## config.mk

```make
export PLATFORM = ihp-sg13g2
export DESIGN_NAME = ov5640_init_sequencer_flat
export DESIGN_NICKNAME = d
export VERILOG_FILES = /design/src/rtl/ov5640_init_sequencer_pkg.sv /design/src/rtl/ov5640_init_sequencer_if.sv /design/src/rtl/ov5640_init_sequencer_delay_timer.sv /design/src/rtl/ov5640_init_sequencer.sv /design/src/flat_wrapper.sv
export SDC_FILE = /design/constraint.sdc
export NUM_CORES = 1
export LEC_CHECK = 0
export ABC_AREA = 0
export BUFFER_PORTS_ARGS = -buffer_cell sg13g2_buf_2
export CAP_MARGIN = 20
export CORE_ASPECT_RATIO = 1.1
export CORE_MARGIN = 24
export CORE_UTILIZATION = 59
export DETAILED_ROUTE_END_ITERATION = 10
export GPL_TIMING_DRIVEN = 0
export PLACE_DENSITY_LB_ADDON = 0.05
export SLEW_MARGIN = 40
export SYNTH_ARGS = -nofsm -noshare
export SYNTH_HDL_FRONTEND = slang
export SYNTH_HIERARCHICAL = 1
export SYNTH_SLANG_ARGS = --single-unit
```

## constraint.sdc

```tcl
create_clock -name clk -period 2.53 [get_ports clk]
set_input_delay 0.253 -clock clk [delete_from_list [all_inputs] [get_ports clk]]
set_output_delay 0.253 -clock clk [all_outputs]
set_load 0.01 [all_outputs]
```

## src/rtl/ov5640_init_sequencer_pkg.sv

```systemverilog
// Shared types and constants for the OV5640 init sequencer.
// Holds the FSM state enum, ROM entry field slices and 50 MHz wait defaults.
package ov5640_pkg;

  typedef enum logic [3:0] {
    ST_IDLE,
    ST_PWR_WAIT,
    ST_FETCH,
    ST_LATCH,
    ST_ISSUE,
    ST_WAIT_DONE,
    ST_DELAY,
    ST_NEXT,
    ST_DONE,
    ST_ERROR
  } state_e;

  localparam int REG_ADDR_MSB = 23;
  localparam int REG_ADDR_LSB = 8;
  localparam int DATA_MSB     = 7;

  localparam int POWERUP_CYCLES_50M     = 1_000_000;
  localparam int RESET_DELAY_CYCLES_50M = 250_000;

  function automatic int max_int(input int a, input int b);
    return (a > b) ? a : b;
  endfunction

endpackage

```

## src/rtl/ov5640_init_sequencer_if.sv

```systemverilog
// SCCB write request/completion bundle between sequencer and SCCB master.
// go/reg_addr/wdata flow master->slave; done/ack_err flow back.
interface ov5640_init_sequencer_if;

  logic        go;
  logic [15:0] reg_addr;
  logic [7:0]  wdata;
  logic        done;
  logic        ack_err;

  modport master (
    output go,
    output reg_addr,
    output wdata,
    input  done,
    input  ack_err
  );

  modport slave (
    input  go,
    input  reg_addr,
    input  wdata,
    output done,
    output ack_err
  );

endinterface

```

## src/rtl/ov5640_init_sequencer_delay_timer.sv

```systemverilog
// Loadable down-counter shared by the power-up and post-reset waits.
// Ports: clk, reset, load, load_value -> expired (count is zero).
module ov5640_delay_timer #(
  parameter int WIDTH = 20
) (
  input  logic             clk,
  input  logic             reset,
  input  logic             load,
  input  logic [WIDTH-1:0] load_value,
  output logic             expired
);

  logic [WIDTH-1:0] r_count;

  always_ff @(posedge clk or posedge reset) begin
    if (reset) begin
      r_count <= '0;
    end else if (load) begin
      r_count <= load_value;
    end else if (r_count != '0) begin
      r_count <= r_count - 1'b1;
    end
  end

  assign expired = (r_count == '0);

endmodule

```

## src/rtl/ov5640_init_sequencer.sv

```systemverilog
// Walks the OV5640 init ROM and issues one SCCB write per entry.
// Ports: clk, reset, start, rom_addr/rom_q, sccb (master), busy,
// init_done, init_err, reg_index.
module ov5640_init_sequencer
  import ov5640_pkg::*;
#(
  parameter int ADDR_WIDTH         = 8,
  parameter int INIT_REG_NUM       = 252,
  parameter int RESET_IDX          = 1,
  parameter int POWERUP_CYCLES     = POWERUP_CYCLES_50M,
  parameter int RESET_DELAY_CYCLES = RESET_DELAY_CYCLES_50M,
  parameter int MAX_RETRY          = 3
) (
  input  logic                  clk,
  input  logic                  reset,
  input  logic                  start,
  output logic [ADDR_WIDTH-1:0] rom_addr,
  input  logic [23:0]           rom_q,
  ov5640_init_sequencer_if.master sccb,
  output logic                  busy,
  output logic                  init_done,
  output logic                  init_err,
  output logic [ADDR_WIDTH-1:0] reg_index
);

  localparam int DLY_MAX =
    max_int(POWERUP_CYCLES, RESET_DELAY_CYCLES);
  localparam int DLY_W =
    (DLY_MAX < 1) ? 1 : $clog2(DLY_MAX + 1);
  localparam int RTY_W =
    (MAX_RETRY < 1) ? 1 : $clog2(MAX_RETRY + 1);

  localparam logic [ADDR_WIDTH-1:0] LAST_IDX =
    ADDR_WIDTH'(INIT_REG_NUM - 1);
  localparam logic [ADDR_WIDTH-1:0] RST_IDX =
    ADDR_WIDTH'(RESET_IDX);
  localparam logic [RTY_W-1:0] RTY_MAX =
    RTY_W'(MAX_RETRY);

  // Timer counts down to zero inclusive, so load N-1 for an N-cycle
  // wait; zero still costs the single cycle spent in the wait state.
  localparam logic [DLY_W-1:0] PWR_LOAD =
    DLY_W'((POWERUP_CYCLES == 0) ? 0 : POWERUP_CYCLES - 1);
  localparam logic [DLY_W-1:0] RST_LOAD =
    DLY_W'((RESET_DELAY_CYCLES == 0) ? 0 : RESET_DELAY_CYCLES - 1);

  if (INIT_REG_NUM > 2**ADDR_WIDTH || INIT_REG_NUM < 1) begin : g_cfg_chk
    $error("INIT_REG_NUM does not fit ADDR_WIDTH");
  end

  state_e                r_state;
  state_e                w_next;
  logic [ADDR_WIDTH-1:0] r_index;
  logic [RTY_W-1:0]      r_retry;
  logic [15:0]           r_reg_addr;
  logic [7:0]            r_wdata;

  logic                  w_load;
  logic [DLY_W-1:0]      w_load_val;
  logic                  w_expired;
  logic                  w_clr;
  logic                  w_idx_inc;
  logic                  w_rty_inc;
  logic                  w_rty_clr;
  logic                  w_capture;

  ov5640_delay_timer #(
    .WIDTH (DLY_W)
  ) u_timer (
    .clk        (clk),
    .reset      (reset),
    .load       (w_load),
    .load_value (w_load_val),
    .expired    (w_expired)
  );

  always_ff @(posedge clk or posedge reset) begin
    if (reset) begin
      r_state    <= ST_IDLE;
      r_index    <= '0;
      r_retry    <= '0;
      r_reg_addr <= '0;
      r_wdata    <= '0;
    end else begin
      r_state <= w_next;
      if (w_clr) begin
        r_index <= '0;
      end else if (w_idx_inc) begin
        r_index <= r_index + 1'b1;
      end
      if (w_clr || w_rty_clr) begin
        r_retry <= '0;
      end else if (w_rty_inc) begin
        r_retry <= r_retry + 1'b1;
      end
      if (w_capture) begin
        r_reg_addr <= rom_q[REG_ADDR_MSB:REG_ADDR_LSB];
        r_wdata    <= rom_q[DATA_MSB:0];
      end
    end
  end

  always_comb begin
    w_next     = r_state;
    w_load     = 1'b0;
    w_load_val = '0;
    w_clr      = 1'b0;
    w_idx_inc  = 1'b0;
    w_rty_inc  = 1'b0;
    w_rty_clr  = 1'b0;
    w_capture  = 1'b0;
    unique case (r_state)
      ST_IDLE, ST_DONE, ST_ERROR: begin
        if (start) begin
          w_clr      = 1'b1;
          w_load     = 1'b1;
          w_load_val = PWR_LOAD;
          w_next     = ST_PWR_WAIT;
        end
      end
      ST_PWR_WAIT: begin
        if (w_expired) w_next = ST_FETCH;
      end
      ST_FETCH: w_next = ST_LATCH;
      ST_LATCH: begin
        w_capture = 1'b1;
        w_next    = ST_ISSUE;
      end
      ST_ISSUE: w_next = ST_WAIT_DONE;
      ST_WAIT_DONE: begin
        if (sccb.done) begin
          if (!sccb.ack_err) begin
            w_rty_clr = 1'b1;
            if (r_index == RST_IDX) begin
              w_load     = 1'b1;
              w_load_val = RST_LOAD;
              w_next     = ST_DELAY;
            end else begin
              w_next = ST_NEXT;
            end
          end else if (r_retry < RTY_MAX) begin
            // Retry reuses the captured payload; no ROM re-read.
            w_rty_inc = 1'b1;
            w_next    = ST_ISSUE;
          end else begin
            w_next = ST_ERROR;
          end
        end
      end
      ST_DELAY: begin
        if (w_expired) w_next = ST_NEXT;
      end
      ST_NEXT: begin
        if (r_index == LAST_IDX) begin
          w_next = ST_DONE;
        end else begin
          w_idx_inc = 1'b1;
          w_next    = ST_FETCH;
        end
      end
      default: w_next = ST_IDLE;
    endcase
  end

  // Outputs decode straight from registers so reset clears them at once.
  assign sccb.go       = (r_state == ST_ISSUE);
  assign sccb.reg_addr = r_reg_addr;
  assign sccb.wdata    = r_wdata;
  assign rom_addr      = r_index;
  assign reg_index     = r_index;
  assign init_done     = (r_state == ST_DONE);
  assign init_err      = (r_state == ST_ERROR);
  assign busy          = !((r_state == ST_IDLE) ||
                           (r_state == ST_DONE) ||
                           (r_state == ST_ERROR));

endmodule

```

## src/flat_wrapper.sv

```systemverilog
// flat-port wrapper written by rule: the top's interface ports become plain ports
module ov5640_init_sequencer_flat import ov5640_pkg::*;
#(
  parameter int ADDR_WIDTH         = 8,
  parameter int INIT_REG_NUM       = 252,
  parameter int RESET_IDX          = 1,
  parameter int POWERUP_CYCLES     = POWERUP_CYCLES_50M,
  parameter int RESET_DELAY_CYCLES = RESET_DELAY_CYCLES_50M,
  parameter int MAX_RETRY          = 3
)
  (clk, reset, start, rom_addr, rom_q, busy, init_done, init_err, reg_index, sccb_go, sccb_reg_addr, sccb_wdata, sccb_done, sccb_ack_err);
  ov5640_init_sequencer_if sccb_i ();
  input  logic clk;
  input  logic reset;
  input  logic start;
  output logic [ADDR_WIDTH-1:0] rom_addr;
  input  logic [23:0] rom_q;
  output logic busy;
  output logic init_done;
  output logic init_err;
  output logic [ADDR_WIDTH-1:0] reg_index;
  output wire logic [$bits(sccb_i.go)-1:0] sccb_go;
  output wire logic [$bits(sccb_i.reg_addr)-1:0] sccb_reg_addr;
  output wire logic [$bits(sccb_i.wdata)-1:0] sccb_wdata;
  input wire logic [$bits(sccb_i.done)-1:0] sccb_done;
  input wire logic [$bits(sccb_i.ack_err)-1:0] sccb_ack_err;
  assign sccb_go = sccb_i.go;
  assign sccb_reg_addr = sccb_i.reg_addr;
  assign sccb_wdata = sccb_i.wdata;
  assign sccb_i.done = sccb_done;
  assign sccb_i.ack_err = sccb_ack_err;
  ov5640_init_sequencer #(.ADDR_WIDTH(ADDR_WIDTH), .INIT_REG_NUM(INIT_REG_NUM), .RESET_IDX(RESET_IDX), .POWERUP_CYCLES(POWERUP_CYCLES), .RESET_DELAY_CYCLES(RESET_DELAY_CYCLES), .MAX_RETRY(MAX_RETRY)) u_core (.clk(clk), .reset(reset), .start(start), .rom_addr(rom_addr), .rom_q(rom_q), .sccb(sccb_i), .busy(busy), .init_done(init_done), .init_err(init_err), .reg_index(reg_index));
endmodule
```

; Yosys cells after proc, flatten, opt, wreduce, memory -nomap -nowiden
; Cells that the tools add are included.
[totals]
regBits = 58
input_bits = 29
output_inout_bits = 44
elab_cells = 73
[classes]
add_sub_neg = 3
order_cmp = 1
n_eq_ne = 15
mux = 36
n_reduce_logical = 12
[ops]
columns = cell, n
row1 = $mux W20, 5
row2 = $pmux W20 S2, 1
row3 = $pmux W4 S8, 1
row4 = $mux W4, 7
row5 = $logic_not A20 Y1, 1
row6 = $reduce_bool A20 Y1, 1
row7 = $sub A20 B1 Y20 const B, 1
row8 = $mux W18, 1
row9 = $eq A4 B3 Y1 const B, 4
row10 = $mux W1, 16
row11 = $mux W8, 2
row12 = $add A8 B1 Y8 const B, 1
row13 = $eq A4 B2 Y1 const B, 2
row14 = $eq A4 B4 Y1 const B, 2
row15 = $eq A8 B1 Y1 const B, 1
row16 = $eq A8 B8 Y1 const B, 1
row17 = $ne A2 B2 Y1 const B, 4
row18 = $reduce_bool A2 Y1, 3
row19 = $eq A4 B1 Y1 const B, 1
row20 = $logic_not A4 Y1, 1
row21 = $mux W2, 2
row22 = $reduce_and A4 Y1, 1
row23 = $logic_or A1 B1 Y1, 3
row24 = $reduce_or A3 Y1, 1
row25 = other kinds (4), 4

; Logic depth before layout (Yosys ltp)
; Gate-level depths: netlist of run 1.
[logic_depth]
word_depth = 7
depth_mapped = 12
ltp_nobuf = 9

; Cells and area by module
; Netlist of run 1, hierarchy kept.
[modules_own_cells]
columns = module, n_inst, cells_per_inst, area_each_um2, seq_area_each_um2
row1 = ov5640_init_sequencer, 1, 173, 3380.1, 1861.6
row2 = ov5640_delay_timer, 1, 132, 2037.4, 979.8

; Worst setup path before layout of run 1
; No wires, ideal clock.
[synth_timing]
path_kind = register -> register
from = reg u_core.u_timer.r_count[0]
to = reg u_core.r_state[1]
setup_ps = 127
t_arrival_ps = 1445
required_time_ps = 2403
setup_slack_ps = 958
path_stages_with_launch = 10
path_buffers = 1
period_less_slack_ps = 1572
path_cell_list = dfrbpq_1 -> nor4_2 -> nand4_1 -> or3_1 -> buf_4 -> nor2_1 -> nor2_1 -> o21ai_1 -> o21ai_1 -> o21ai_1
[synth_via]
elab_chain_len = 3
word_cells_on_any_way = 4
cone_classes = eq/ne: 2 / reduce/logical: 2
[synth_rtl]
columns = element, line
row1 = from (decl), ov5640_init_sequencer_delay_timer.sv:13  ; logic [WIDTH-1:0] r_count;
row2 = from (signal assigned), ov5640_init_sequencer_delay_timer.sv:19  ; r_count <= load_value;
row3 = from (signal assigned), ov5640_init_sequencer_delay_timer.sv:21  ; r_count <= r_count - 1'b1;
row4 = $logic_not A20 Y1 *, ov5640_init_sequencer_delay_timer.sv:25  ; assign expired = (r_count == '0);
row5 = via u_core.w_expired, ov5640_init_sequencer.sv:60  ; logic w_expired;
row6 = $ne A2 B2 Y1 (no source line), n/a
row7 = $reduce_and A4 Y1 (no source line) *, n/a
row8 = to (signal assigned), ov5640_init_sequencer.sv:85  ; r_state <= w_next;
row9 = to (decl), ov5640_init_sequencer.sv:51  ; state_e r_state;
; The timed path passes the listed nets; every way through them passes the cells marked *.
; A chain may end at the register's enable or synchronous reset.

; Worst setup path after layout of run 1
[layout_timing]
from = reg u_core.r_state[0]
to = reg u_core.u_timer.r_count[7]
[layout_via]
elab_chain_len = 4
word_cells_on_any_way = 9
cone_classes = eq/ne: 3 / mux: 3 / reduce/logical: 3
[layout_rtl]
columns = element, line
row1 = $eq A4 B4 Y1 / $logic_not A4 Y1 (equally long branches), ov5640_init_sequencer.sv:112  ; unique case (r_state)
row2 = $reduce_or A3 Y1, ov5640_init_sequencer.sv:112
row3 = $pmux W1 S2 *, ov5640_init_sequencer.sv:112
row4 = via u_core.w_load, ov5640_init_sequencer.sv:58  ; logic w_load;
row5 = $mux W20 / $reduce_bool A2 Y1 (equally long branches), n/a
; Marked as above.

==> impl_summary.txt, run 1 <==
----------------------------------------------------
[Global route]
  Overall overflow remaining after global route ... 0
  Initial antenna violation count ... 0
  Wire length of the first global-routing pass ... 17160 um
  Pin count of the biggest net entering global routing ... 17
  Global-route usage over all layers ... 7.472%
  Vias in the first global route ... 2646

[Power]
  Lkg Pwr ... 0.1647 uW
  Worst IR Drop VDD ... 5026 uV
  Power density over the cells ... 606.1 nW/um2
  Final Power ... 4048 uW

[Detailed routing]
  Number of remaining DRC errors ... 0
  Number of detailed-route iterations in the first pass ... 4
  First DRT Iteration DRCs ... 179
  Post-detailed-route via-to-cell ratio ... 6.014
  Routed length per instance ... 25.56 um
  Routed WL ... 10860 um
  Post-DRT Antenna Nets ... 0
  Number of vias in the routed layout ... 2556

[Setup path]
  Critical-path cell list ... buf_16 > buf_1 > nand2_2 > nor3_1 > nand2_1 > nor2_1 > or2_2 > buf_1 > buf_1 > inv_1 > buf_1 > buf_1 > nor2_1 > a21oi_1 > nor2b_1
  Register-to-register setup slack ... 0.26 ns
  Kind of cell adding the most delay to the critical path ... simple AND/OR/NAND/NOR gates
  Most repeated library cell on the critical path ... sg13g2_buf_1
  WP data arrival ... 2.48 ns
  Worst Setup End Kind ... register
  Buffers and inverters on the worst path ... 7
  Critical Path RT ... 2.74 ns
  Critical-path cell with the highest stage delay ... sg13g2_dfrbpq_1
  Critical path class ... reg -> reg
  Startpoint type of the worst setup path ... register
  Critical path's largest stage delay ... 0.22 ns
  Maximum fanout along the worst path ... 8

[Finish]
  Number of diodes ... 0
  Filler cell count in the final layout ... 388
  Area of all placed cells without fillers ... 6679 um2
  Most common cell after layout, fill and taps aside ... sg13g2_buf_2
  Proportion of layout cells with a drive suffix above 1 ... 25.88%
  Commonest non-fill, non-tap cells in the layout ... sg13g2_buf_2 (75), sg13g2_dfrbpq_1 (58), sg13g2_buf_1 (33)
  Post-layout nets ... 450
  Synth-to-Final Area Change ... 23.28%

[Timing]
  Unrepaired setup endpoints after global routing ... false
  Final number of hold-violating endpoints ... 0
  Slack of the critical path ... 0.2610 ns
  Max-slew violation count ... 0
  Total negative slack ... 0 ns
  Maximum clock rate ... 440.7 MHz
  Share of the clock period used by the worst path after layout ... 89.68%
  Clock Skews ... 0.003634 ns
  Number of max-fanout violations in the final report ... 1
  Setup-violating endpoint count in the final report ... 0
  Worst hold slack ... 0.1173 ns
  Worst Max-Slew Pin Slew ... 0.3707 ns
  Final period demand of the worst path ... 2.269 ns
  Max-Slew Margin vs Limit ... 85.22%

[Synthesis]
  Count of unique library cells instantiated by Yosys ... 36
  Register bit count reported by yosys ... 58
  Number of cells produced by synthesis ... 305
  Share of Yosys cell area claimed by the top area cell type ... 52.45%
  Synth top area cells ... sg13g2_dfrbpq_1 (52%), sg13g2_mux2_1 (7.0%), sg13g2_nor2_1 (3.9%), sg13g2_nor3_1 (3.5%), sg13g2_xnor2_1 (3.5%)
  Mean area per synthesized cell ... 17.76 um2
  Synth area leader ... sg13g2_dfrbpq_1
  Mapped cell area ... 5418 um2
  Portion of the post-synthesis area used by sequential elements ... 52.45%
  Number of warnings printed during yosys synthesis ... 5

[Clock tree]
  TritonCTS clock tree ... done
  Quantity of gates resized following cts ... 0
  Clock sink count ... 58
  Number of buffers on the longest clock path ... 2
  CTS H-tree lvls ... 4
  Number of hold-repair buffers added at the cts stage ... 0
  Clk Latency, worst-skew pair ... 0.33 ns
  Setup bufs post-CTS ... 0
  Number of buffers created by CTS ... 17
  Clock edge transition at the registers on the reported setup and hold paths ... 0.03 ns
  Root Driver ... sg13g2_buf_4

[Place]
  HPWL after detailed placement ... 8393 um
  Cell area reported after detailed placement ... 6252 um2
  Setup WS pre-CTS ... 0.3204 ns
  Gpl congestion ... 0.5518
  Number of port buffers ... 72

[Floorplanning]
  Taps Inserted ... 0
  Overall die width ... 139.4 um
  Placement row count ... 25
  Die Area ... 20700 um2
  Num ports ... 73
  Initial core utilization ... 62.86%
  Die outline height ... 148.5 um
  Core region area ... 8618 um2

[Run]
  Count of max-cap constraint violations ... 0

[Min path]
  Path category of the worst min-delay check ... in -> reg

[Status]
  Run status ... complete, but fails checks
  Violations in the final reports ... max-fanout violations

----------------------------------------------------
==> stage by stage <==
stage | std cells | utilization (%)
2_1_floorplan | 309 | -
3_3_place_gp | 381 | 70.78
3_5_place_dp | 402 | 72.55
4_1_cts | 425 | 77.47
5_1_grt | 425 | 77.49
6_report | 425 | 77.49
==> layer usage <==
metal   part of all wire (%)  global-route usage (%)  wire length [um]
Metal2                    52                   18.46              5641
Metal4                   2.3                       0               250
Metal3                    46                   12.17              4956
Metal5                  0.15                       0                16
==> final cells by class <==
class	count	area [um2]	area share [%]
sequential	58	2841	42.54
multi-input combinational	209	2252	33.71
timing repair buffer	93	805.6	12.06
clock buffer	17	391.9	5.868
buffer	19	221.4	3.314
inverter	18	97.98	1.467
tie	5	36.29	0.5433
clock inverter	6	32.66	0.4890
==> kinds of logic (layout without fill, tap and decap cells) <==
family | count (synthesis) | in the layout | synth area share [%]
buf+inv | 37 | 153 | 5.894
flops | 58 | 58 | 52.45
other cells | 1 | 5 | 0.1340
xor+xnor | 15 | 15 | 4.019
mux | 25 | 25 | 8.507
compound gates | 45 | 45 | 8.033
simple gates | 124 | 124 | 20.97
==> cells in the mapped netlist <==
cell and n:
sg13g2_dfrbpq_1 58, sg13g2_nor2_1 29, sg13g2_mux2_1 21, sg13g2_nor3_1 21
sg13g2_o21ai_1 20, sg13g2_nand2_1 19, sg13g2_inv_1 18, sg13g2_a21oi_1 15
sg13g2_xnor2_1 13, sg13g2_buf_1 12, sg13g2_nor4_1 9, sg13g2_a22oi_1 7
sg13g2_nand3_1 7, sg13g2_and2_1 6, sg13g2_nand2b_1 6, sg13g2_nor2b_1 6
sg13g2_mux2_2 4, sg13g2_and3_1 3, sg13g2_buf_2 3, sg13g2_nand4_1 3
sg13g2_nor3_2 3, sg13g2_a221oi_1 2, sg13g2_buf_8 2, sg13g2_nand3b_1 2
sg13g2_or2_1 2, sg13g2_or2_2 2, sg13g2_or3_1 2, sg13g2_xor2_1 2
sg13g2_a21o_1 1, sg13g2_buf_16 1, sg13g2_buf_4 1, sg13g2_nand2_2 1
sg13g2_nand2b_2 1, sg13g2_nor4_2 1, sg13g2_or3_2 1, sg13g2_tielo 1
==> state kept, by name, indices dropped and copies added, names as in the netlist <==
signal                  count
u_core/sccb.wdata           8
u_core/u_timer/r_count     20
u_core/sccb.reg_addr       16
u_core/r_retry              2
u_core/r_state              4
u_core/reg_index            8
==> worst paths after layout <==
check,from,endpoint,depth (start not counted)
worst max-delay path,u_core/r_state[0]$_DFFE_PP0P_,u_core/u_timer/r_count[7]$_DFFE_PP0P_,15
worst min-delay path,rom_q[0],u_core/sccb.wdata[0]$_DFFE_PP0P_,2
worst max register to register,u_core/r_state[0]$_DFFE_PP0P_,u_core/u_timer/r_count[7]$_DFFE_PP0P_,15
worst min register to register,u_core/r_retry[1]$_DFFE_PP0P_,u_core/r_retry[1]$_DFFE_PP0P_,2
max in group asynchronous,reset,u_core/sccb.reg_addr[1]$_DFFE_PP0P_,5
min in group asynchronous,reset,u_core/sccb.wdata[2]$_DFFE_PP0P_,3
==> where the power goes <==
| part | total, uW | internal [uW] | switching [uW] |
|---|---|---|---|
| sequential | 2070 | 1850 | 220 |
| combinational | 1230 | 646 | 581 |
| clock | 749 | 482 | 266 |
| total | 4050 | 2980 | 1070 |
Note: power is estimated with default switching activity, not from simulation.
==> run 2: changes to the inputs <==
Settings changed: CORE_UTILIZATION 59 to 60, CTS_BUF_LIST set to sg13g2_buf_2 sg13g2_buf_4 sg13g2_buf_8.
==> run 2 against run 1 <==
  * The flow still finishes with violations (max-fanout violations)
  * Critical path type unchanged
  * Critical endpoint unchanged
  * Sequential share of layout area hardly changed
  * Cell area hardly changed
  * Power is 0.14% higher
  * Sequential power hardly changed
  * Sequential cell count stayed put
  * Die area is 1.1% lower
  * Worst setup slack better by 0.15 ns
  * Wire length is 0.23% lower
  * Register-to-register slack better by 0.15 ns
  * Global-route usage hardly changed
  * Maximum frequency is 6.9% higher
==> impl_summary.txt, run 2 (synthesized netlist as in run 1, its figures left out) <==
----------------------------------------------------
[Clock tree]
  Clock edge transition at the registers on the reported setup and hold paths ... 0.03 ns (about the same)
  CTS H-tree lvls ... 4 (unchanged)
  Number of buffers created by CTS ... 17 (unchanged)
  Quantity of gates resized following cts ... 0 (unchanged)
  Setup bufs post-CTS ... 0 (unchanged)
  Clk Latency, worst-skew pair ... 0.33 ns (about the same)
  Root Driver ... sg13g2_buf_4
  Clock sink count ... 58 (unchanged)
  TritonCTS clock tree ... done
  Number of buffers on the longest clock path ... 2 (unchanged)
  Number of hold-repair buffers added at the cts stage ... 0 (unchanged)

[Min path]
  Worst hold start ... rom_q[4]
  Worst hold stages ... 2 (unchanged)
  Path category of the worst min-delay check ... in -> reg
  Sink of the worst hold path ... u_core/sccb.wdata[4]$_DFFE_PP0P_

[Place]
  Gpl congestion ... 0.5648 (+2.4%)
  Number of port buffers ... 72 (unchanged)
  Cell Count Post-Placement ... 402 (unchanged)
  HPWL after detailed placement ... 8366 um (-0.32%)

[Floorplanning]
  Num ports ... 73 (unchanged)
  Die Area ... 20470 um2 (-1.1%)
  Core region area ... 8528 um2 (-1.1%)
  Placement row count ... 25 (unchanged)
  Die outline height ... 147.7 um (-0.57%)
  Initial core utilization ... 63.53% (+0.67 points)
  Overall die width ... 138.6 um (-0.55%)
  Taps Inserted ... 0 (unchanged)

[Detailed routing]
  Number of remaining DRC errors ... 0 (unchanged)
  Post-DRT Antenna Nets ... 0 (unchanged)
  Routed length per instance ... 25.50 um (-0.23%)
  Routed WL ... 10840 um (-0.23%)
  First DRT Iteration DRCs ... 173 (-3.4%)
  Number of detailed-route iterations in the first pass ... 4 (unchanged)
  Post-detailed-route via-to-cell ratio ... 5.979 (-0.59%)
  Number of vias in the routed layout ... 2541 (-0.59%)

[Timing]
  Final number of hold-violating endpoints ... 0 (unchanged)
  Share of the clock period used by the worst path after layout ... 83.89% (-5.8 points)
  Max-slew violation count ... 0 (unchanged)
  Worst Max-Slew Pin Slew ... 0.3966 ns (+0.02596 ns)
  Setup-violating endpoint count in the final report ... 0 (unchanged)
  Clock Skews ... 0.003671 ns (+0.00003630 ns)
  Unrepaired setup endpoints after global routing ... false
  Total negative slack ... 0 ns (unchanged)
  Maximum clock rate ... 471.2 MHz (+6.9%)
  Number of max-fanout violations in the final report ... 1 (unchanged)
  Final period demand of the worst path ... 2.122 ns (-0.1466 ns)
  Max-Slew Margin vs Limit ... 84.18% (-1.0 points)

[Setup path]
  Startpoint type of the worst setup path ... register
  Critical Path RT ... 2.73 ns (about the same)
  Maximum fanout along the worst path ... 8 (unchanged)
  FF-to-FF End ... u_core/u_timer/r_count[7]$_DFFE_PP0P_
  FF-to-FF path depth ... 14 (-1)
  Critical path class ... reg -> reg
  Reg-to-Reg Start ... u_core/r_state[1]$_DFFE_PP0P_
  Register-to-register setup slack ... 0.41 ns (+0.15 ns)
  Worst Setup End Kind ... register
  WP data arrival ... 2.33 ns (-0.15 ns)

[Status]
  Violations in the final reports ... max-fanout violations
  Run status ... complete, but fails checks

[Global route]
  Pin count of the biggest net entering global routing ... 17 (unchanged)
  Wire length of the first global-routing pass ... 17110 um (-0.33%)
  Vias in the first global route ... 2589 (-2.2%)
  Overall overflow remaining after global route ... 0 (unchanged)
  Initial antenna violation count ... 0 (unchanged)
  Global-route usage over all layers ... 7.492% (+0.020 points)

[Power]
  Worst IR Drop VDD ... 6669 uV (+33%)
  Power density over the cells ... 607.2 nW/um2 (+0.17%)
  Lkg Pwr ... 0.1642 uW (-0.29%)

[Finish]
  Register containing the most flip-flops in the final layout ... u_core/u_timer/r_count
  FF/Latch Area ... 2841 um2 (unchanged)
  Synth-to-Final Area Change ... 23.24% (about the same)
  Layout Cells excl Fill ... 425 (unchanged)
  Commonest non-fill, non-tap cells in the layout ... sg13g2_buf_2 (75), sg13g2_dfrbpq_1 (58), sg13g2_buf_1 (33)
  Most common cell after layout, fill and taps aside ... sg13g2_buf_2
  Area of the multi-input gates ... 2250 um2 (about the same)
  Filler cell count in the final layout ... 354 (-8.8%)
  Post-layout nets ... 450 (unchanged)
  Proportion of layout cells with a drive suffix above 1 ... 25.65% (-0.24 points)
  Number of diodes ... 0 (unchanged)
  Number of flip-flops under the largest register name ... 20 (unchanged)

[Run]
  Count of max-cap constraint violations ... 0 (unchanged)

----------------------------------------------------
[run 2: final cells by class]
type / instances / share of cell area (%)
buffer: 19 / 3.315
clock buffer: 17 / 5.870
clock inverter: 6 / 0.4891
inverter: 18 / 1.467
multi-input combinational: 209 / 33.70
sequential: 58 / 42.55
tie: 5 / 0.5435
timing repair buffer: 93 / 12.07
[run 2: how the worst max path moves through the flow]
stage / start / end / slack [ns]
floorplan: u_core/u_timer/r_count[0]$_DFFE_PP0P_ / u_core/r_state[1]$_DFFE_PP0P_ / 0.96
global route: u_core/r_state[1]$_DFFE_PP0P_ / u_core/u_timer/r_count[7]$_DFFE_PP0P_ / 0.20
global placement: u_core/u_timer/r_count[0]$_DFFE_PP0P_ / u_core/r_state[0]$_DFFE_PP0P_ / 0.54
detailed placement: u_core/r_state[1]$_DFFE_PP0P_ / u_core/u_timer/r_count[7]$_DFFE_PP0P_ / 0.41
CTS: u_core/r_state[1]$_DFFE_PP0P_ / u_core/u_timer/r_count[7]$_DFFE_PP0P_ / 0.40
finish: u_core/r_state[1]$_DFFE_PP0P_ / u_core/u_timer/r_count[7]$_DFFE_PP0P_ / 0.41
[run 2: worst max-delay path, stage by stage (launching register included)]
cell             delay (ns)
sg13g2_dfrbpq_1        0.21
sg13g2_buf_2           0.10
sg13g2_buf_1           0.13
sg13g2_nor3_1          0.20
sg13g2_nand2_1         0.15
sg13g2_nor2_1          0.16
sg13g2_or2_1           0.22
sg13g2_buf_1           0.13
sg13g2_buf_1           0.17
sg13g2_inv_1           0.07
sg13g2_buf_1           0.10
sg13g2_buf_1           0.15
sg13g2_nor2_1          0.09
sg13g2_a21oi_1         0.04
sg13g2_nor2b_1         0.08
[run 2: layer usage]
metal / up-vias / track usage [%] / routed length, um
Metal1: 1328 / - / -
Metal2: 1144 / 19.03 / 5717
Metal3: 66 / 11.81 / 4870
Metal4: 3 / 0 / 241
Metal5: - / 0 / 10
[run 2: report_power, final]
part	internal [uW]	switching (uW)
registers	1850	216
logic	646	590
clock network	482	267
[run 2: metrics by stage]
stage	setup WS, ns	power [uW]	hold WS, ns	cell area, um2	util [%]
after floorplan	0.9582	2838	0.2827	5447	-
after global placement	0.5445	3241	0.3005	6100	71.53
after detailed placement	0.4144	3312	0.3087	6252	73.32
after CTS	0.3965	4076	0.1099	6677	78.30
after global routing	0.1974	4273	0.09637	6677	78.30
final	0.4076	4054	0.1165	6677	78.30
==> run 3: changes to the inputs <==
Settings changed: ABC_AREA 0 to 1, CORE_UTILIZATION 60 to 50.
Clock period 2.53 ns to 1.79 ns, I/O delays scaled along.
==> run 3 against run 2 <==
  * The flow still finishes with violations (max-fanout violations)
  * First-iteration DRC count is 4.6% lower
  * Die area grew 13%
  * Hold slack got worse by 0.075 ns
  * Critical endpoint is now u_core/r_state[0]$_DFFE_PP0P_
  * Highest routed layer is now Metal4
==> impl_summary.txt, run 3 <==
----------------------------------------------------
[Timing]
  Setup-violating endpoint count in the final report ... 0 (unchanged)
  Max-slew violation count ... 0 (unchanged)
  Unrepaired setup endpoints after global routing ... true
  Clock Skews ... 0.004166 ns (+0.0004950 ns)
  Share of the clock period used by the worst path after layout ... 90.78% (+6.9 points)
  Number of max-fanout violations in the final report ... 1 (unchanged)
  Final number of hold-violating endpoints ... 0 (unchanged)
  Worst hold slack ... 0.04188 ns (-0.07461 ns)
  Maximum clock rate ... 615.4 MHz (+31%)
  Worst Max-Slew Pin Slew ... 0.2467 ns (-0.1499 ns)
  Final period demand of the worst path ... 1.625 ns (-0.4975 ns)
  Max-Slew Margin vs Limit ... 90.16% (+6.0 points)
  Slack of the critical path ... 0.1651 ns (-0.2425 ns)

[Global route]
  Wire length of the first global-routing pass ... 17080 um (-0.17%)
  Top Usage Layer GRT ... Metal2
  Pin count of the biggest net entering global routing ... 17 (unchanged)
  Initial antenna violation count ... 0 (unchanged)
  Vias in the first global route ... 2637 (+1.9%)
  Grt Metal2 use ... 18.43% (-0.60 points)
  Metal4 layer usage reported by global route ... 0% (unchanged)
  Global-route usage over all layers ... 6.737% (-0.76 points)
  Overall overflow remaining after global route ... 0 (unchanged)
  Metal3 track utilization from global routing ... 9.642% (-2.2 points)

[Floorplanning]
  Num ports ... 73 (unchanged)
  Taps Inserted ... 0 (unchanged)
  Core region area ... 10520 um2 (+23%)
  Overall die width ... 147.5 um (+6.4%)
  Die Area ... 23210 um2 (+13%)
  Die outline height ... 157.4 um (+6.6%)
  Placement row count ... 28 (+12%)
  Initial core utilization ... 51.74% (-12 points)

[Finish]
  Area of the multi-input gates ... 2275 um2 (+1.1%)
  Post-layout nets ... 499 (+11%)
  Commonest non-fill, non-tap cells in the layout ... sg13g2_buf_2 (75), sg13g2_nand2_1 (70), sg13g2_dfrbpq_1 (55)
  Most common cell after layout, fill and taps aside ... sg13g2_buf_2
  Filler cell count in the final layout ... 554 (+56%)
  Synth-to-Final Area Change ... 25.64%
  Number of flip-flops under the largest register name ... 20 (unchanged)
  Number of diodes ... 0 (unchanged)
  FF/Latch Area ... 2847 um2 (+0.19%)
  Proportion of layout cells with a drive suffix above 1 ... 25.11% (-0.54 points)
  Register containing the most flip-flops in the final layout ... u_core/u_timer/r_count

[Synthesis]
  Most common cell in the netlist ... sg13g2_nand2_1
  Share of Yosys cell area claimed by the top area cell type ... 52.22% (-0.23 points)
  Count of unique library cells instantiated by Yosys ... 27 (-25%)
  Commonest cells in the synthesized netlist ... sg13g2_nand2_1 (72), sg13g2_dfrbpq_1 (58), sg13g2_nor2_1 (34)
  Portion of the post-synthesis area used by sequential elements ... 52.22% (-0.23 points)
  Number of warnings printed during yosys synthesis ... 5 (unchanged)
  Register bit count reported by yosys ... 58 (unchanged)
  Synth area leader ... sg13g2_dfrbpq_1
  Number of cells produced by synthesis ... 339 (+11%)
  Top flip-flop cell by instance count after synthesis ... sg13g2_dfrbpq_1
  Synth top area cells ... sg13g2_dfrbpq_1 (52%), sg13g2_nand2_1 (9.6%), sg13g2_mux2_1 (8.0%), sg13g2_nor2_1 (4.5%), sg13g2_o21ai_1 (3.7%)
  Mean area per synthesized cell ... 16.05 um2 (-9.6%)
  Mapped cell area ... 5441 um2 (+0.44%)

[Detailed routing]
  First DRT Iteration DRCs ... 165 (-4.6%)
  Post-DRT Antenna Nets ... 0 (unchanged)
  Routed WL ... 10930 um (+0.81%)
  Number of detailed-route iterations in the first pass ... 4 (unchanged)
  Post-detailed-route via-to-cell ratio ... 5.344 (-11%)
  Number of remaining DRC errors ... 0 (unchanged)
  Routed length per instance ... 23.05 um (-9.6%)
  Number of vias in the routed layout ... 2533 (-0.31%)

[Setup path]
  End point of the critical path ... u_core/r_state[0]$_DFFE_PP0P_
  Maximum fanout along the worst path ... 4 (-4)
  FF-to-FF path depth ... 14 (unchanged)
  WP data arrival ... 1.84 ns (-0.49 ns)
  Startpoint type of the worst setup path ... register
  CP startpoint ... u_core/u_timer/r_count[1]$_DFFE_PP0P_
  Critical path class ... reg -> reg
  Critical Path RT ... 2.00 ns (-0.73 ns)
  Worst Setup End Kind ... register
  Reg-to-Reg Start ... u_core/u_timer/r_count[1]$_DFFE_PP0P_
  FF-to-FF End ... u_core/r_state[0]$_DFFE_PP0P_
  Register-to-register setup slack ... 0.17 ns (-0.24 ns)

[Power]
  Lkg Pwr ... 0.2704 uW (+65%)
  Worst IR Drop VDD ... 9536 uV (+43%)
  Power density over the cells ... 786.6 nW/um2 (+30%)

[Clock tree]
  Root Driver ... sg13g2_buf_4
  Number of buffers on the longest clock path ... 2 (unchanged)
  TritonCTS clock tree ... done
  Clock sink count ... 58 (unchanged)
  Clk Latency, worst-skew pair ... 0.33 ns (about the same)
  CTS H-tree lvls ... 4 (unchanged)
  Clock edge transition at the registers on the reported setup and hold paths ... 0.03 ns (about the same)
  Number of buffers created by CTS ... 17 (unchanged)

[Place]
  Setup WS pre-CTS ... -0.3766 ns (-0.7910 ns)
  Gpl congestion ... 0.4910 (-13%)
  HPWL after detailed placement ... 8319 um (-0.55%)
  Number of port buffers ... 72 (unchanged)

[Status]
  Violations in the final reports ... max-fanout violations
  Run status ... complete, but fails checks

[Min path]
  Path category of the worst min-delay check ... in -> reg
  Worst hold stages ... 2 (unchanged)

[Run]
  Count of max-cap constraint violations ... 0 (unchanged)

----------------------------------------------------
run 3: kinds of logic (layout without fill, tap and decap cells):
group / Yosys count / after routing / synth area share, %
AO/OA/AOI/OAI: 37 / 37 / 6.269
XOR/XNOR: 11 / 11 / 2.934
buffers and inverters: 46 / 177 / 6.102
flip-flops: 58 / 58 / 52.22
multiplexers: 24 / 24 / 8.003
other: 1 / 5 / 0.1334
AND/OR/NAND/NOR: 162 / 162 / 24.34
run 3: critical path: stages (launching register included):
cell	delay (ns)
sg13g2_dfrbpq_2	0.19
sg13g2_nor2_2	0.07
sg13g2_nand4_1	0.15
sg13g2_nor3_2	0.13
sg13g2_nand4_1	0.16
sg13g2_nor3_2	0.14
sg13g2_nand2_2	0.09
sg13g2_nor2b_2	0.10
sg13g2_nand2_2	0.10
sg13g2_inv_1	0.05
sg13g2_inv_1	0.04
sg13g2_nand2_2	0.04
sg13g2_nor2b_2	0.15
sg13g2_nand2_1	0.07
sg13g2_nand2_1	0.04
run 3: layout make-up:
class / count / area share, %
clock inverter: 6 / 0.4777
timing repair buffer: 108 / 13.46
clock buffer: 17 / 5.732
multi-input combinational: 234 / 33.28
tie: 5 / 0.5308
inverter: 31 / 2.601
sequential: 58 / 41.64
buffer: 15 / 2.282
run 3: metal layers:
metal | vias to the layer above | routed length, um
Metal1 | 1397 | -
Metal5 | - | 0
Metal4 | 0 | 210
Metal3 | 38 | 4317
Metal2 | 1098 | 6399
run 3: power by group:
group	switching (uW)	internal (uW)
Sequential	229	2530
Combinational	758	796
Clock	384	682
Total	1370	4010
run 3: metrics by stage:
step	total power, uW	util, %	instance area [um2]	std cells	setup TNS, ns
after detailed placement	4283	59.40	6247	432	-6.908
after global routing	5704	65.01	6837	474	-0.03760
after floorplan	3742	-	5470	343	0
after CTS	5412	64.70	6804	472	0
after global placement	4213	58.23	6124	415	-3.357
final	5378	65.01	6837	474	0
run 3: how the worst min path moves through the flow:
stage | startpoint | to
after floorplan | u_core/u_timer/r_count[19]$_DFFE_PP0P_ | u_core/u_timer/r_count[19]$_DFFE_PP0P_
after global placement | u_core/u_timer/r_count[19]$_DFFE_PP0P_ | u_core/u_timer/r_count[19]$_DFFE_PP0P_
after detailed placement | u_core/u_timer/r_count[19]$_DFFE_PP0P_ | u_core/u_timer/r_count[19]$_DFFE_PP0P_
after CTS | rom_q[9] | u_core/sccb.reg_addr[1]$_DFFE_PP0P_
after global routing | rom_q[5] | u_core/sccb.wdata[5]$_DFFE_PP0P_
final | rom_q[23] | u_core/sccb.reg_addr[15]$_DFFE_PP0P_
run 3: what timing repair did:
item / in CTS / in global routing
setup buffers: 18 / 5
resized for setup: 4 / 7
hold buffers: 0 / 0
setup endpoints to repair: 24 / 23
pin swaps: 8 / 6
